[config.mk]
export PLATFORM = ihp-sg13g2
export DESIGN_NAME = game_sequencer
export DESIGN_NICKNAME = d
export VERILOG_FILES = /design/src/rtl/game_sequencer.sv
export SDC_FILE = /design/constraint.sdc
export NUM_CORES = 1
export LEC_CHECK = 0
export BUFFER_PORTS_ARGS = -buffer_cell sg13g2_buf_4
export CAP_MARGIN = 20
export CORE_MARGIN = 20
export CORE_UTILIZATION = 35
export DETAILED_ROUTE_END_ITERATION = 16
export SYNTH_ARGS = -nofsm -noshare
export SYNTH_HDL_FRONTEND = slang
export SYNTH_SLANG_ARGS = --single-unit
[constraint.sdc]
create_clock -name clock -period 5.2 [get_ports clock]
set_input_delay 0.52 -clock clock [delete_from_list [all_inputs] [get_ports clock]]
set_output_delay 0.52 -clock clock [all_outputs]
set_load 0.02 [all_outputs]
[src/rtl/game_sequencer.sv]
// Front-end controller for the five-in-a-row board: debounces the keys, sequences
// the choose/put/turn strobes for the datapath and locks the board on win or draw.
module game_sequencer #(
   parameter int DEB_CYCLES  = 16,
   parameter int PUT_CYCLES  = 4,
   parameter int CLR_CYCLES  = 2,
   parameter int BOARD_CELLS = 256
) (
   input  logic       clock,
   input  logic       reset,
   input  logic       key_put,
   input  logic       key_right,
   input  logic       key_down,
   input  logic       key_new,
   input  logic       write_enable,
   input  logic [1:0] check_ans,
   output logic       put,
   output logic       right,
   output logic       down,
   output logic       turn_control,
   output logic       change_able_read,
   output logic       control_set,
   output logic       reject,
   output logic       game_over,
   output logic       draw,
   output logic [8:0] move_count
);

   localparam int          KEYS     = 4;
   localparam logic [15:0] DEB_LAST = 16'(DEB_CYCLES - 1);
   localparam logic [7:0]  PUT_LAST = 8'(PUT_CYCLES - 1);
   localparam logic [7:0]  CLR_LAST = 8'(CLR_CYCLES - 1);
   localparam logic [8:0]  CELLS    = 9'(BOARD_CELLS);

   typedef enum logic [2:0] {
      S_INIT, S_IDLE, S_CHOICE, S_PUT, S_SETTLE, S_TURN, S_RELEASE, S_OVER
   } state_t;

   state_t      state, state_next;
   logic [7:0]  cnt, cnt_next;
   logic [8:0]  count_next;
   logic        draw_next;

   logic [KEYS-1:0] key_raw;
   logic [KEYS-1:0] sync_p0, sync_p1;
   logic [KEYS-1:0] stable, press_p2;
   logic [15:0]     deb_cnt [KEYS];
   logic            right_p3, down_p3, turn_p1;

   logic put_ev, new_ev;

   // bit order: 0 put, 1 right, 2 down, 3 new
   assign key_raw = {key_new, key_down, key_right, key_put};

   // stage p0/p1: two-flop synchroniser on the raw buttons
   always_ff @(posedge clock or posedge reset) begin
      if (reset) begin
         sync_p0 <= '0;
         sync_p1 <= '0;
      end else begin
         sync_p0 <= key_raw;
         sync_p1 <= sync_p0;
      end
   end

   // stage p2: debouncer, press_p2 pulses on the accepted 0->1 transition
   always_ff @(posedge clock or posedge reset) begin
      if (reset) begin
         stable   <= '0;
         press_p2 <= '0;
         for (int k = 0; k < KEYS; k++) deb_cnt[k] <= '0;
      end else begin
         for (int k = 0; k < KEYS; k++) begin
            press_p2[k] <= 1'b0;
            if (sync_p1[k] == stable[k]) begin
               deb_cnt[k] <= '0;
            end else if (deb_cnt[k] == DEB_LAST) begin
               stable[k]   <= sync_p1[k];
               press_p2[k] <= sync_p1[k];
               deb_cnt[k]  <= '0;
            end else begin
               deb_cnt[k] <= deb_cnt[k] + 16'd1;
            end
         end
      end
   end

   assign put_ev = press_p2[0];
   assign new_ev = press_p2[3];

   // stage p3: move events and the turn strobe, one register behind their source
   always_ff @(posedge clock or posedge reset) begin
      if (reset) begin
         right_p3 <= 1'b0;
         down_p3  <= 1'b0;
         turn_p1  <= 1'b0;
      end else begin
         right_p3 <= press_p2[1];
         down_p3  <= press_p2[2];
         turn_p1  <= (state == S_TURN);
      end
   end

   always_ff @(posedge clock or posedge reset) begin
      if (reset) begin
         state      <= S_INIT;
         cnt        <= '0;
         move_count <= '0;
         draw       <= 1'b0;
      end else begin
         state      <= state_next;
         cnt        <= cnt_next;
         move_count <= count_next;
         draw       <= draw_next;
      end
   end

   always_comb begin
      state_next = state;
      cnt_next   = cnt;
      count_next = move_count;
      draw_next  = draw;
      case (state)
         S_INIT: begin
            if (cnt == CLR_LAST) begin
               state_next = S_IDLE;
               cnt_next   = '0;
            end else begin
               cnt_next = cnt + 8'd1;
            end
         end
         S_IDLE: begin
            if (new_ev) begin
               state_next = S_INIT;
               cnt_next   = '0;
               count_next = '0;
               draw_next  = 1'b0;
            end else if (put_ev) begin
               state_next = S_CHOICE;
            end
         end
         S_CHOICE: begin
            cnt_next   = '0;
            state_next = write_enable ? S_PUT : S_RELEASE;
         end
         S_PUT: begin
            if (cnt == PUT_LAST) begin
               state_next = S_SETTLE;
               cnt_next   = '0;
               if (move_count != CELLS) count_next = move_count + 9'd1;
            end else begin
               cnt_next = cnt + 8'd1;
            end
         end
         S_SETTLE: state_next = S_TURN;
         S_TURN: begin
            if (check_ans != 2'b00) begin
               state_next = S_OVER;
            end else if (move_count == CELLS) begin
               state_next = S_OVER;
               draw_next  = 1'b1;
            end else begin
               state_next = S_RELEASE;
            end
         end
         S_RELEASE: if (!stable[0]) state_next = S_IDLE;
         S_OVER: begin
            if (new_ev) begin
               state_next = S_INIT;
               cnt_next   = '0;
               count_next = '0;
               draw_next  = 1'b0;
            end
         end
         default: state_next = S_INIT;
      endcase
   end

   // control_set is masked while reset is held so every output reads 0 during reset
   assign control_set      = (state == S_INIT) & ~reset;
   assign change_able_read = (state == S_CHOICE);
   assign reject           = (state == S_CHOICE) & ~write_enable;
   assign put              = (state == S_PUT);
   assign game_over        = (state == S_OVER);
   assign turn_control     = turn_p1;
   assign right            = right_p3 & (state == S_IDLE);
   assign down             = down_p3 & (state == S_IDLE);

endmodule

==> summary by stage, run 1 <==
Status
The flow ran to the end, but the final reports show violations. The final reports fail on max-fanout violations.

Worst setup path
Setup slack on the worst reg-to-reg path comes out at 3.75 ns. The worst reg-to-reg path cell count is 7. The worst reg2reg path startpoint is state[1].

Data on the critical path is required at its endpoint by 4.68 ns. The maximum fanout count along the critical path is 7. The worst setup path is launched from a flip-flop. The largest single stage delay on the critical path is 0.29 ns. The largest individual stage delay along the critical path comes from the cell sg13g2_nand3b_1. Walking the worst path, the cells encountered are buf_1 -> nand3b_1 -> inv_1 -> buf_4.

The data arrival time of the worst path is 1.17 ns. The nature of the critical path endpoint is an output pin. In this run the critical register-to-register path is captured at move_count[5]. The kind of critical path is flip-flop to output pin.

Cells and area
The diode insertion count for antenna repair is 0. In the final layout, the share of cells above drive strength 1 is 10.4%. The summed area of non-filler cells in the final layout is 10200 um2. The layout overhead on the synthesized area is 12.4%. The sequential standard cell area is 5090 um2. The multi-input gate area in the final layout is 3610 um2. After filler insertion, the fill cell instance count of the layout stands at 1499. The number of nets in the final layout is 560.

Global route
The via count of the first global-routing pass came to 3616. The global-route wire length before repair is 21500 um. The maximum number of pins on one net before global-route repair is 17.

Summed over all layers, the global routing overflow is 0. The initial antenna violation count came to 0. The overall fraction of global-route tracks in use is 4.49%.

Floorplan
Pin placement for this block handled 27 I/O pins. Across the placement rows, the number of tap cells is 0. The die footprint is 40400 um2.

Once the floorplan was initialized, standard cells occupied 36.4% of the core. From bottom edge to top edge, the die measures 201 um. In this run the standard cell core region covers 24900 um2.

The total number of placement rows is 41. The die is 201 um wide.

STA
For the final routed database, the setup TNS stands at 0 ns. The max-fanout violation count is 1. The final number of hold-violating endpoints is 0. The peak clock frequency supported by timing is 592 MHz. The worst setup skew after layout is 0.00288 ns. Setup repair after global routing left no endpoint under its margin.

The total setup violations reported at the end of the flow is 0. The final critical delay including setup and external delays is 1.69 ns. The worst path meets setup with 3.51 ns of slack.

The max-slew violation count was 0. Headroom to the max-slew limit came out at 88.9%. The final critical path takes up 32.5% of the cycle.

The worst-margin pin slew is 0.279 ns.

Logic synthesis
The net count after synthesis is 512. The top cell type by area accounts for 56.2% of the synthesized area. Sorting the synthesized cells by how often they occur yields 104 x sg13g2_dfrbpq_1, 74 x sg13g2_nor2_1, 46 x sg13g2_xor2_1, 31 x sg13g2_nand2_1, 29 x sg13g2_o21ai_1. The number of different library cells used by synthesis comes to 33. The biggest area contributor in the post-synthesis netlist is sg13g2_dfrbpq_1. Synthesis produced 503 cells. In this run, synthesis produced a sequential element count of 104. Dividing the synthesized area by the synthesized cell count gives 18.0 um2. The predominant post-synthesis flop cell is sg13g2_dfrbpq_1. For this run, the number of Yosys warnings is 1. The post-synthesis instance area is 9070 um2. In the post-synthesis netlist, the biggest area contributors are sg13g2_dfrbpq_1 56%, sg13g2_xor2_1 7.4%, sg13g2_nor2_1 5.9%. The sequential-to-total area share from yosys stat is 56.2%.

The most common cell in the synthesized netlist is sg13g2_dfrbpq_1.

Clock tree
The number of resized instances in the post-cts repair step is 0. The clock input transition at the sequential cells of the worst setup and hold paths is 0.03 ns. The clock passes through at most 2 buffers. The tree is rooted in a sg13g2_buf_8. The maximum level of the CTS H-tree is 4.

Counting every sink on the clock net gives 104. The clock buffer count from CTS is 17. TritonCTS built the clock tree. Buffers added to address setup during post-CTS repair amount to 0. The total of hold buffers inserted after clock tree synthesis is 0.

For the worst-skew pair, the clock arrives at the later sink with an insertion delay of 0.30 ns.

Pwr
In this run the power density over the cells is 204 nW/um2. Summed over all cells, the static leakage comes to 0.978 uW. IR analysis of the VDD net gives a maximum drop of 4.95 mV.

Min path
In this run the most critical hold path is launched from press_p2[2]. The path class of the tightest hold or removal check is flip-flop to flip-flop. The worst hold path endpoint is down_p3. Counting instances, the worst hold path has a depth of 0.

Routing
After detailed routing, the average wire length per cell comes to 23.1 um. For this block, wires on Metal2 add up to 7290 um. Wire segments on Metal4 add up to 192 um in the final route. The initial detailed-routing violation count is 143.

The final wirelength is 12900 um. For this block, the via count after detailed routing is 3505. The remaining routing DRC violations is 0. The average vias per placed instance is 6.29. The number of iterations in the first detailed-routing pass is 4. In the detailed route, the total length drawn on Metal3 is 5410 um. Once detail routing completed, the nets flagged for antenna violations numbered 0.

Placed design
The number of port buffers is 26. Prior to clock tree synthesis, the placed netlist has a worst setup slack of 3.48 ns. The congestion estimate from routability-driven global placement came to 0.463. In this run the cell area measured after placement is 9410 um2. The HPWL after detailed placement is 9460 um.

Run
Max-cap violations in this run came to 0.
==> stage by stage <==
step                      cells  util [%]  hold WS (ns)  power [uW]
after global placement      532      37.7         0.184        1390
after detailed placement    532      37.7         0.184        1400
final                       557      40.9         0.192        2080
after global routing        557      40.9         0.191        2150
after floorplan             503         -         0.184        1340
after CTS                   557      40.9         0.185        2100
==> critical path: cells and delay by family, from the launching register on <==
family	cells	cell delay, ns
buffers and inverters	3	0.40
AND/OR/NAND/NOR	1	0.29
flip-flops	1	0.19
==> cell usage in the layout (no fill, tap or decap) <==
cell,synthesis,routed
sg13g2_dfrbpq_1,104,104
sg13g2_nor2_1,74,74
sg13g2_xor2_1,46,46
sg13g2_inv_1,23,31
sg13g2_nand2_1,31,31
sg13g2_o21ai_1,29,29
sg13g2_buf_1,12,28
sg13g2_buf_4,2,26
sg13g2_nand3_1,25,25
sg13g2_nand4_1,25,25
sg13g2_xnor2_1,22,22
sg13g2_nor3_1,16,16
sg13g2_buf_16,0,16
sg13g2_nor4_1,15,15
sg13g2_a21oi_1,12,12
sg13g2_and2_1,9,9
sg13g2_and4_1,8,8
sg13g2_nor2b_1,7,7
sg13g2_nor2_2,7,7
sg13g2_nor3_2,3,3
sg13g2_mux2_1,3,3
sg13g2_or4_1,2,2
sg13g2_or2_1,2,2
sg13g2_and3_1,2,2
sg13g2_a21oi_2,2,2
sg13g2_nand2_2,2,2
sg13g2_nand2b_1,2,2
sg13g2_a22oi_1,2,2
sg13g2_a21o_1,2,2
sg13g2_nand3b_1,1,1
sg13g2_nor4_2,1,1
sg13g2_or3_1,1,1
sg13g2_buf_8,2,1
==> layout make-up <==
cell class | count | area share (%)
Multi-Input combinational cell | 351 | 35.3
Sequential cell | 104 | 50.0
Clock buffer | 17 | 7.35
Inverter | 23 | 1.23
Timing Repair Buffer | 54 | 5.69
Clock inverter | 8 | 0.427
==> power by group <==
| group | switching, uW | internal (uW) |
|---|---|---|
| Sequential | 26.4 | 1130 |
| Clock | 226 | 465 |
| Combinational | 142 | 94.1 |
==> worst max path at each step <==
stage / startpoint / endpoint / slack (ns) / cells past startpoint
after global routing: state[1] / put / 3.41 / 4
after floorplan: reset / cnt[0] / 2.68 / 1
after global placement: reset / deb_cnt[62] / 3.54 / 6
final: state[1] / put / 3.51 / 4
after CTS: state[1] / put / 3.50 / 4
after detailed placement: reset / deb_cnt[63] / 3.48 / 6
==> metal layers <==
metal   global-route usage (%)  part of all wire [%]
Metal5                       0                     0
Metal4                       0                   1.5
Metal3                    6.95                    42
Metal2                    11.5                    57
==> cells by family after synthesis <==
| group | count (synthesis) | synth area share, % |
|---|---|---|
| AO/OA/AOI/OAI | 47 | 4.94 |
| XOR/XNOR | 68 | 10.9 |
| buffers and inverters | 48 | 4.08 |
| flip-flops | 104 | 56.2 |
| multiplexers | 3 | 0.600 |
| AND/OR/NAND/NOR | 233 | 23.3 |
==> state kept, by name (all words and copies together) (netlist names) <==
register and count:
cnt 8, deb_cnt 64, down_p3 1, draw 1, move_count 9, press_p2 4
right_p3 1, stable 4, state 3, sync_p0 4, sync_p1 4, turn_control 1
(Power assumes the default switching activity.)
==> run 2: changes to the inputs <==
clock period = 1.36 ns   (was 5.2 ns; I/O delays follow)
==> summary by stage, run 2 (synthesis results as in run 1) <==
Clock tree
The clock buffer count from CTS is 17 (unchanged). The total number of clock tree sinks is 104 (unchanged). The number of buffers between clock root and the deepest sink is 2 (unchanged). In this run the clock root is driven by a sg13g2_buf_8. The clock input transition at the sequential cells of the worst setup and hold paths came to 0.03 ns (about the same). The clock network latency to the later pin of the worst-skew pair is 0.31 ns (about the same). TritonCTS built the clock tree. The maximum level of the CTS H-tree is 4 (unchanged).

Global route
The maximum number of pins on one net before global-route repair was 17 (unchanged). The sum of overflow across all layers after global routing was 0 (unchanged). The via count of the first global-routing pass is 3703 (+2.4%). The global-route wire length before repair is 21800 um (+1.7%). The initial antenna violation count was 0 (unchanged). The overall fraction of global-route tracks in use came to 4.58% (+0.093 points).

Cells and area
Ranked by flip-flop count, first place goes to deb_cnt. The number of flip-flops in the largest register is 64 (unchanged). The largest registers in the layout are deb_cnt: 64 flops, move_count: 9 flops, cnt: 8 flops. The diode insertion count for antenna repair is 0 (unchanged). The layout overhead on the synthesized area is 14.1%. The total of fill cells in the finished design was 1487 (-0.80%). The fraction of final layout cells sized beyond drive strength 1 is 11.8% (+1.4 points). The commonest non-fill, non-tap cell in the layout is sg13g2_dfrbpq_1. The top cell types in the final layout, fill and taps aside, are 104 x sg13g2_dfrbpq_1, 74 x sg13g2_nor2_1, 46 x sg13g2_xor2_1, 31 x sg13g2_nand2_1, 31 x sg13g2_buf_1. The number of nets in the final layout is 572 (+2.1%).

Routing
The routed length on Metal3 is 5690 um (+5.1%). The number of iterations in the first detailed-routing pass is 4 (unchanged). The detailed-routing wirelength on Metal2 is 7060 um (-3.1%). The final wirelength is 13100 um (+1.6%). The number of routed nets with antenna violations is 0 (unchanged).

The initial detailed-routing violation count came to 135 (-5.6%). The per-cell routed wire length is 23.0 um (-0.55%). The average vias per placed instance is 6.36 (+0.99%). The total vias in the final route is 3616 (+3.2%). The wire length on Metal4 was 351 um (+83%). The remaining routing DRC violations is 0 (unchanged).

Pwr
The sequential power share is 55.1% (-0.4 points). The leakage power is 0.972 uW (-0.58%). The total power divided by cell area was 774 nW/um2 (+280%).

The switching share of power is 19.1% (+0.15 points). The worst supply voltage drop on vdd came to 14.6 mV (+190%). The switching component of the power is 1530 uW (+290%).

The part of the power in combinational logic is 12.0% (+0.7 points). The part of the total power dissipated in the clock network is 32.9% (-0.3 points). The internal power is 6480 uW (+280%).

Status
The final reports fail on max-fanout violations. The flow ran to the end, but the final reports show violations.

STA
Timing would allow up to 817 MHz. The max-fanout violation count came to 1 (unchanged). The max-slew violation count came to 0 (unchanged). The sum of negative setup slack is 0 ns (unchanged).

Setup repair after global routing left no endpoint under its margin. The final number of hold-violating endpoints was 0 (unchanged). The total setup violations reported at the end of the flow is 0 (unchanged). The worst-margin pin slew is 0.255 ns (-0.0240 ns). The relative slew slack was 89.8% (+0.96 points).

The worst setup skew after layout was 0.0246 ns (+0.0217 ns). The worst slack on hold paths is 0.103 ns (-0.0889 ns). The final period utilization is 90.0%. The final critical delay including setup and external delays is 1.22 ns.

Floorplan
The height of the die was 201 um (unchanged). The initial core utilization is 36.4% (unchanged). The area of the core came to 24900 um2 (unchanged). The total number of placement rows is 41 (unchanged). The count of pins on the block boundary is 27 (unchanged). The die footprint is 40400 um2 (unchanged). The die boundary width is 201 um (unchanged). The number of well taps is 0 (unchanged).

Run
The max capacitance violation total is 0 (unchanged).

Worst setup path
The worst reg-to-reg path cell count was 5 (-2). The data arrival time of the worst path is 1.09 ns (-0.08 ns). The maximum fanout count along the critical path is 7 (unchanged). The flop-to-flop setup slack is 0.14 ns (-3.61 ns). STA classifies the critical path endpoint as an output pin. The startpoint kind of the worst setup timing path is a flip-flop. The data required time at the worst endpoint is 1.22 ns (-3.46 ns). The kind of critical path is flip-flop to output pin.

Placed design
The number of port buffers came to 26 (unchanged). The estimated wirelength of the detail-placed design was 9960 um (+5.3%). The final RePlAce weighted congestion is 0.466 (+0.54%).

Min path
In this run the worst hold path is classified as input port to async pin.
run 2: cell types whose count changed in the layout (fill, tap and decap cells not counted), sizes merged:
| cell | before | now |
|---|---|---|
| buf | 71 | 79 |
| dlygate4sd3 | 0 | 4 |
run 2: power groups by stage:
| stage | logic, uW | clock network [uW] | registers [uW] |
|---|---|---|---|
| final | 958 | 2640 | 4410 |
| after global routing | 1060 | 2810 | 4420 |
| after CTS | 948 | 2680 | 4410 |
| after detailed placement | 937 | 0 | 4450 |
| after global placement | 900 | 0 | 4440 |
| after floorplan | 697 | 0 | 4430 |
run 2: worst max-delay path: stages, from the launching register on:
cell and delay [ns]:
sg13g2_dfrbpq_1 0.19, sg13g2_buf_1 0.15, sg13g2_nand2b_1 0.10, sg13g2_nor3_1 0.20
sg13g2_buf_4 0.17
run 2: final timing paths:
path                          endpoint         start
max                             reject      state[1]
min                        press_p2[3]         reset
max reg2reg                deb_cnt[31]   deb_cnt[17]
min reg2reg                 sync_p1[1]    sync_p0[1]
max in group asynchronous  deb_cnt[63]         reset
min in group clock                draw  check_ans[1]
run 2: stage by stage:
step / utilization [%] / worst slack [ns] / instances / cell area [um2] / power, uW
3_3_place_gp: 38.0 / 0.170 / 540 / 9470 / 5340
5_1_grt: 41.5 / 0.00446 / 569 / 10300 / 8290
4_1_cts: 41.5 / 0.0399 / 569 / 10300 / 8040
6_report: 41.5 / 0.137 / 569 / 10300 / 8010
2_1_floorplan: - / 0.106 / 503 / 9070 / 5130
3_5_place_dp: 38.0 / 0.117 / 540 / 9470 / 5390
run 2: per-layer routing:
metal,up-vias,global-route usage (%),part of all wire [%]
Metal3,58,7.20,43
Metal5,-,0,0
Metal2,1656,11.4,54
Metal1,1902,-,-
Metal4,0,0.232,2.7
run 2: area by class of cell:
| type | count | area (um2) | share of cell area (%) |
|---|---|---|---|
| sequential | 104 | 5090 | 49.2 |
| multi-input combinational | 351 | 3620 | 35.0 |
| clock buffer | 17 | 749 | 7.24 |
| timing repair buffer | 66 | 713 | 6.89 |
| inverter | 23 | 127 | 1.23 |
| clock inverter | 8 | 43.5 | 0.421 |
run 2: what timing repair did:
| action | CTS | global route |
|---|---|---|
| setup endpoints to repair | 0 | 5 |
| endpoints found under the hold margin | 4 | 0 |
| hold buffers | 4 | 0 |
| setup buffers | 0 | 0 |
| gates resized for setup | 0 | 3 |
==> run 3: changes to the inputs <==
HOLD_SLACK_MARGIN = 0.12   (was not set)
==> summary by stage, run 3 (synthesis results as in run 1) <==
Status
The flow ran to the end, but the final reports show violations. The checks that failed: max-fanout violations.

Floorplan
The number of well taps is 0 (unchanged). The count of pins on the block boundary is 27 (unchanged). The initial core utilization is 36.4% (unchanged).

The area of the core was 24900 um2 (unchanged). The die boundary width came to 201 um (unchanged). The height of the die is 201 um (unchanged).

The total number of placement rows is 41 (unchanged). The die footprint is 40400 um2 (unchanged).

Cells and area
The diode insertion count for antenna repair was 0 (unchanged). The fraction of final layout cells sized beyond drive strength 1 is 11.7% (-0.062 points). The number of flip-flops in the largest register is 64 (unchanged).

The layout overhead on the synthesized area is 14.6%. The total of fill cells in the finished design is 1483 (-0.27%). The largest registers in the layout are deb_cnt: 64 flops, move_count: 9 flops, cnt: 8 flops. The end-of-flow core utilization is 41.7% (+0.20 points). In the layout the commonest cells are 104 x sg13g2_dfrbpq_1, 74 x sg13g2_nor2_1, 46 x sg13g2_xor2_1, 31 x sg13g2_nand2_1, 31 x sg13g2_buf_1. The number of nets in the final layout was 575 (+0.52%). The library cell used most frequently in the layout, excluding fill and tap cells, is sg13g2_dfrbpq_1.

The register containing the most flip-flops in the final layout is deb_cnt.

Pwr
The total power of the final layout is 8020 uW (about the same). The total power divided by cell area is 771 nW/um2 (-0.39%). The leakage power is 0.970 uW (-0.20%). The worst supply voltage drop on vdd is 14.6 mV (about the same).

Min path
The path class of the lowest-slack min-delay path is input port to flip-flop.

Worst setup path
The critical path in this run is classified as flip-flop to output pin. The data required time at the worst endpoint was 1.22 ns (about the same). The buffering stage count on the worst path with inverters included is 2 (unchanged).

The data arrival time of the worst path was 1.09 ns (about the same). The longest individual stage delay on the worst path is 0.20 ns (about the same). For this design, the slowest cell found on the critical path is sg13g2_nor3_1. The startpoint kind of the worst setup timing path is a flip-flop. The worst setup path is captured at an output pin.

The maximum fanout count along the critical path is 7 (unchanged). On the critical path the largest part of the delay comes from buffers and inverters. The critical path goes through buf_1 -> nand2b_1 -> nor3_1 -> buf_4.

Global route
The maximum number of pins on one net before global-route repair is 17 (unchanged). The initial antenna violation count is 0 (unchanged). The overall fraction of global-route tracks in use is 4.60% (+0.022 points). The global-route wire length before repair came to 22000 um (+0.56%). The via count of the first global-routing pass came to 3714 (+0.30%).

The sum of overflow across all layers after global routing is 0 (unchanged).

Routing
The number of routed nets with antenna violations is 0 (unchanged). The per-cell routed wire length is 23.0 um (-0.18%). The final wirelength is 13100 um (+0.34%). The total vias in the final route came to 3637 (+0.58%). The initial detailed-routing violation count came to 136 (+0.74%). The remaining routing DRC violations is 0 (unchanged). The number of iterations in the first detailed-routing pass came to 4 (unchanged). The average vias per placed instance is 6.36 (about the same).

Placed design
The number of port buffers is 26 (unchanged). The final RePlAce weighted congestion is 0.466 (unchanged). The estimated wirelength of the detail-placed design came to 9960 um (unchanged).

STA
The relative slew slack is 89.8% (unchanged). The worst setup skew after layout was 0.0247 ns (+0.000109 ns). The max-slew violation count is 0 (unchanged).

Setup repair after global routing left no endpoint under its margin. The total setup violations reported at the end of the flow was 0 (unchanged). The final number of hold-violating endpoints came to 0 (unchanged). The worst-margin pin slew is 0.255 ns (unchanged). The sum of negative setup slack is 0 ns (unchanged). The peak clock frequency supported by timing was 815 MHz (-0.33%). The max-fanout violation count was 1 (unchanged). The final period utilization is 90.3% (+0.30 points).

The final critical delay including setup and external delays is 1.23 ns (+0.00404 ns). The worst slack on hold paths came to 0.150 ns (+0.0468 ns).

Clock tree
The maximum level of the CTS H-tree is 4 (unchanged). The clock input transition at the sequential cells of the worst setup and hold paths came to 0.03 ns (about the same). The clock buffer count from CTS is 17 (unchanged). The number of buffers added for setup after CTS is 0 (unchanged). The number of buffers between clock root and the deepest sink is 2 (unchanged). The total number of clock tree sinks is 104 (unchanged). The cell chosen for the clock root is sg13g2_buf_8.

The clock network latency to the later pin of the worst-skew pair came to 0.31 ns (about the same). The clock tree from TritonCTS is built.

Run
The max capacitance violation total is 0 (unchanged).
run 3: cell count changes in the layout (fill, tap and decap cells not counted):
cell                  change
sg13g2_dlygate4sd3_1      +3
run 3: path summary, 6_finish.rpt:
check | start | endpoint | slack, ns | depth (start not counted)
min | write_enable | state[2] | 0.15 | 3
max reg2reg | deb_cnt[17] | deb_cnt[31] | 0.14 | 5
min reg2reg | sync_p0[1] | sync_p1[1] | 0.19 | 0
max | state[1] | reject | 0.13 | 4
min in group asynchronous | reset | press_p2[3] | 0.49 | 3
max in group asynchronous | reset | deb_cnt[63] | 0.42 | 5
run 3: metal layers:
| layer | up-vias | part of all wire [%] | global-route usage [%] | routed length [um] |
|---|---|---|---|---|
| Metal1 | 1909 | - | - | - |
| Metal2 | 1660 | 54 | 11.4 | 7080 |
| Metal3 | 68 | 43 | 7.20 | 5690 |
| Metal4 | 0 | 2.8 | 0.232 | 370 |
| Metal5 | - | 0 | 0 | 0 |
run 3: worst min-delay path: cells and delay by family:
| family | cells | cell delay, ns |
|---|---|---|
| mux | 1 | 0.12 |
| compound gates | 1 | 0.06 |
| buf+inv | 1 | 0.07 |
run 3: what timing repair did:
action	CTS	global route
hold buffers	7	0
endpoints found under the setup margin	0	5
hold endpoints to repair	6	0
resized for setup	0	3
run 3: area by class of cell:
type	instances	area, um2	area share [%]
inverter	23	127	1.22
multi-input combinational	351	3620	34.8
sequential	104	5090	49.0
timing repair buffer	69	762	7.33
clock inverter	8	43.5	0.419
clock buffer	17	749	7.21
run 3: stage by stage:
step / std cells / cell area [um2] / setup WS [ns]
floorplan: 503 / 9070 / 0.106
global placement: 540 / 9470 / 0.170
detailed placement: 540 / 9470 / 0.117
CTS: 572 / 10400 / 0.0399
global route: 572 / 10400 / 0.00446
finish: 572 / 10400 / 0.132
run 3: power breakdown:
group          total (uW)  switching [uW]  internal (uW)
sequential           4410            96.1           4320
clock                2640             860           1780
combinational         964             575            389
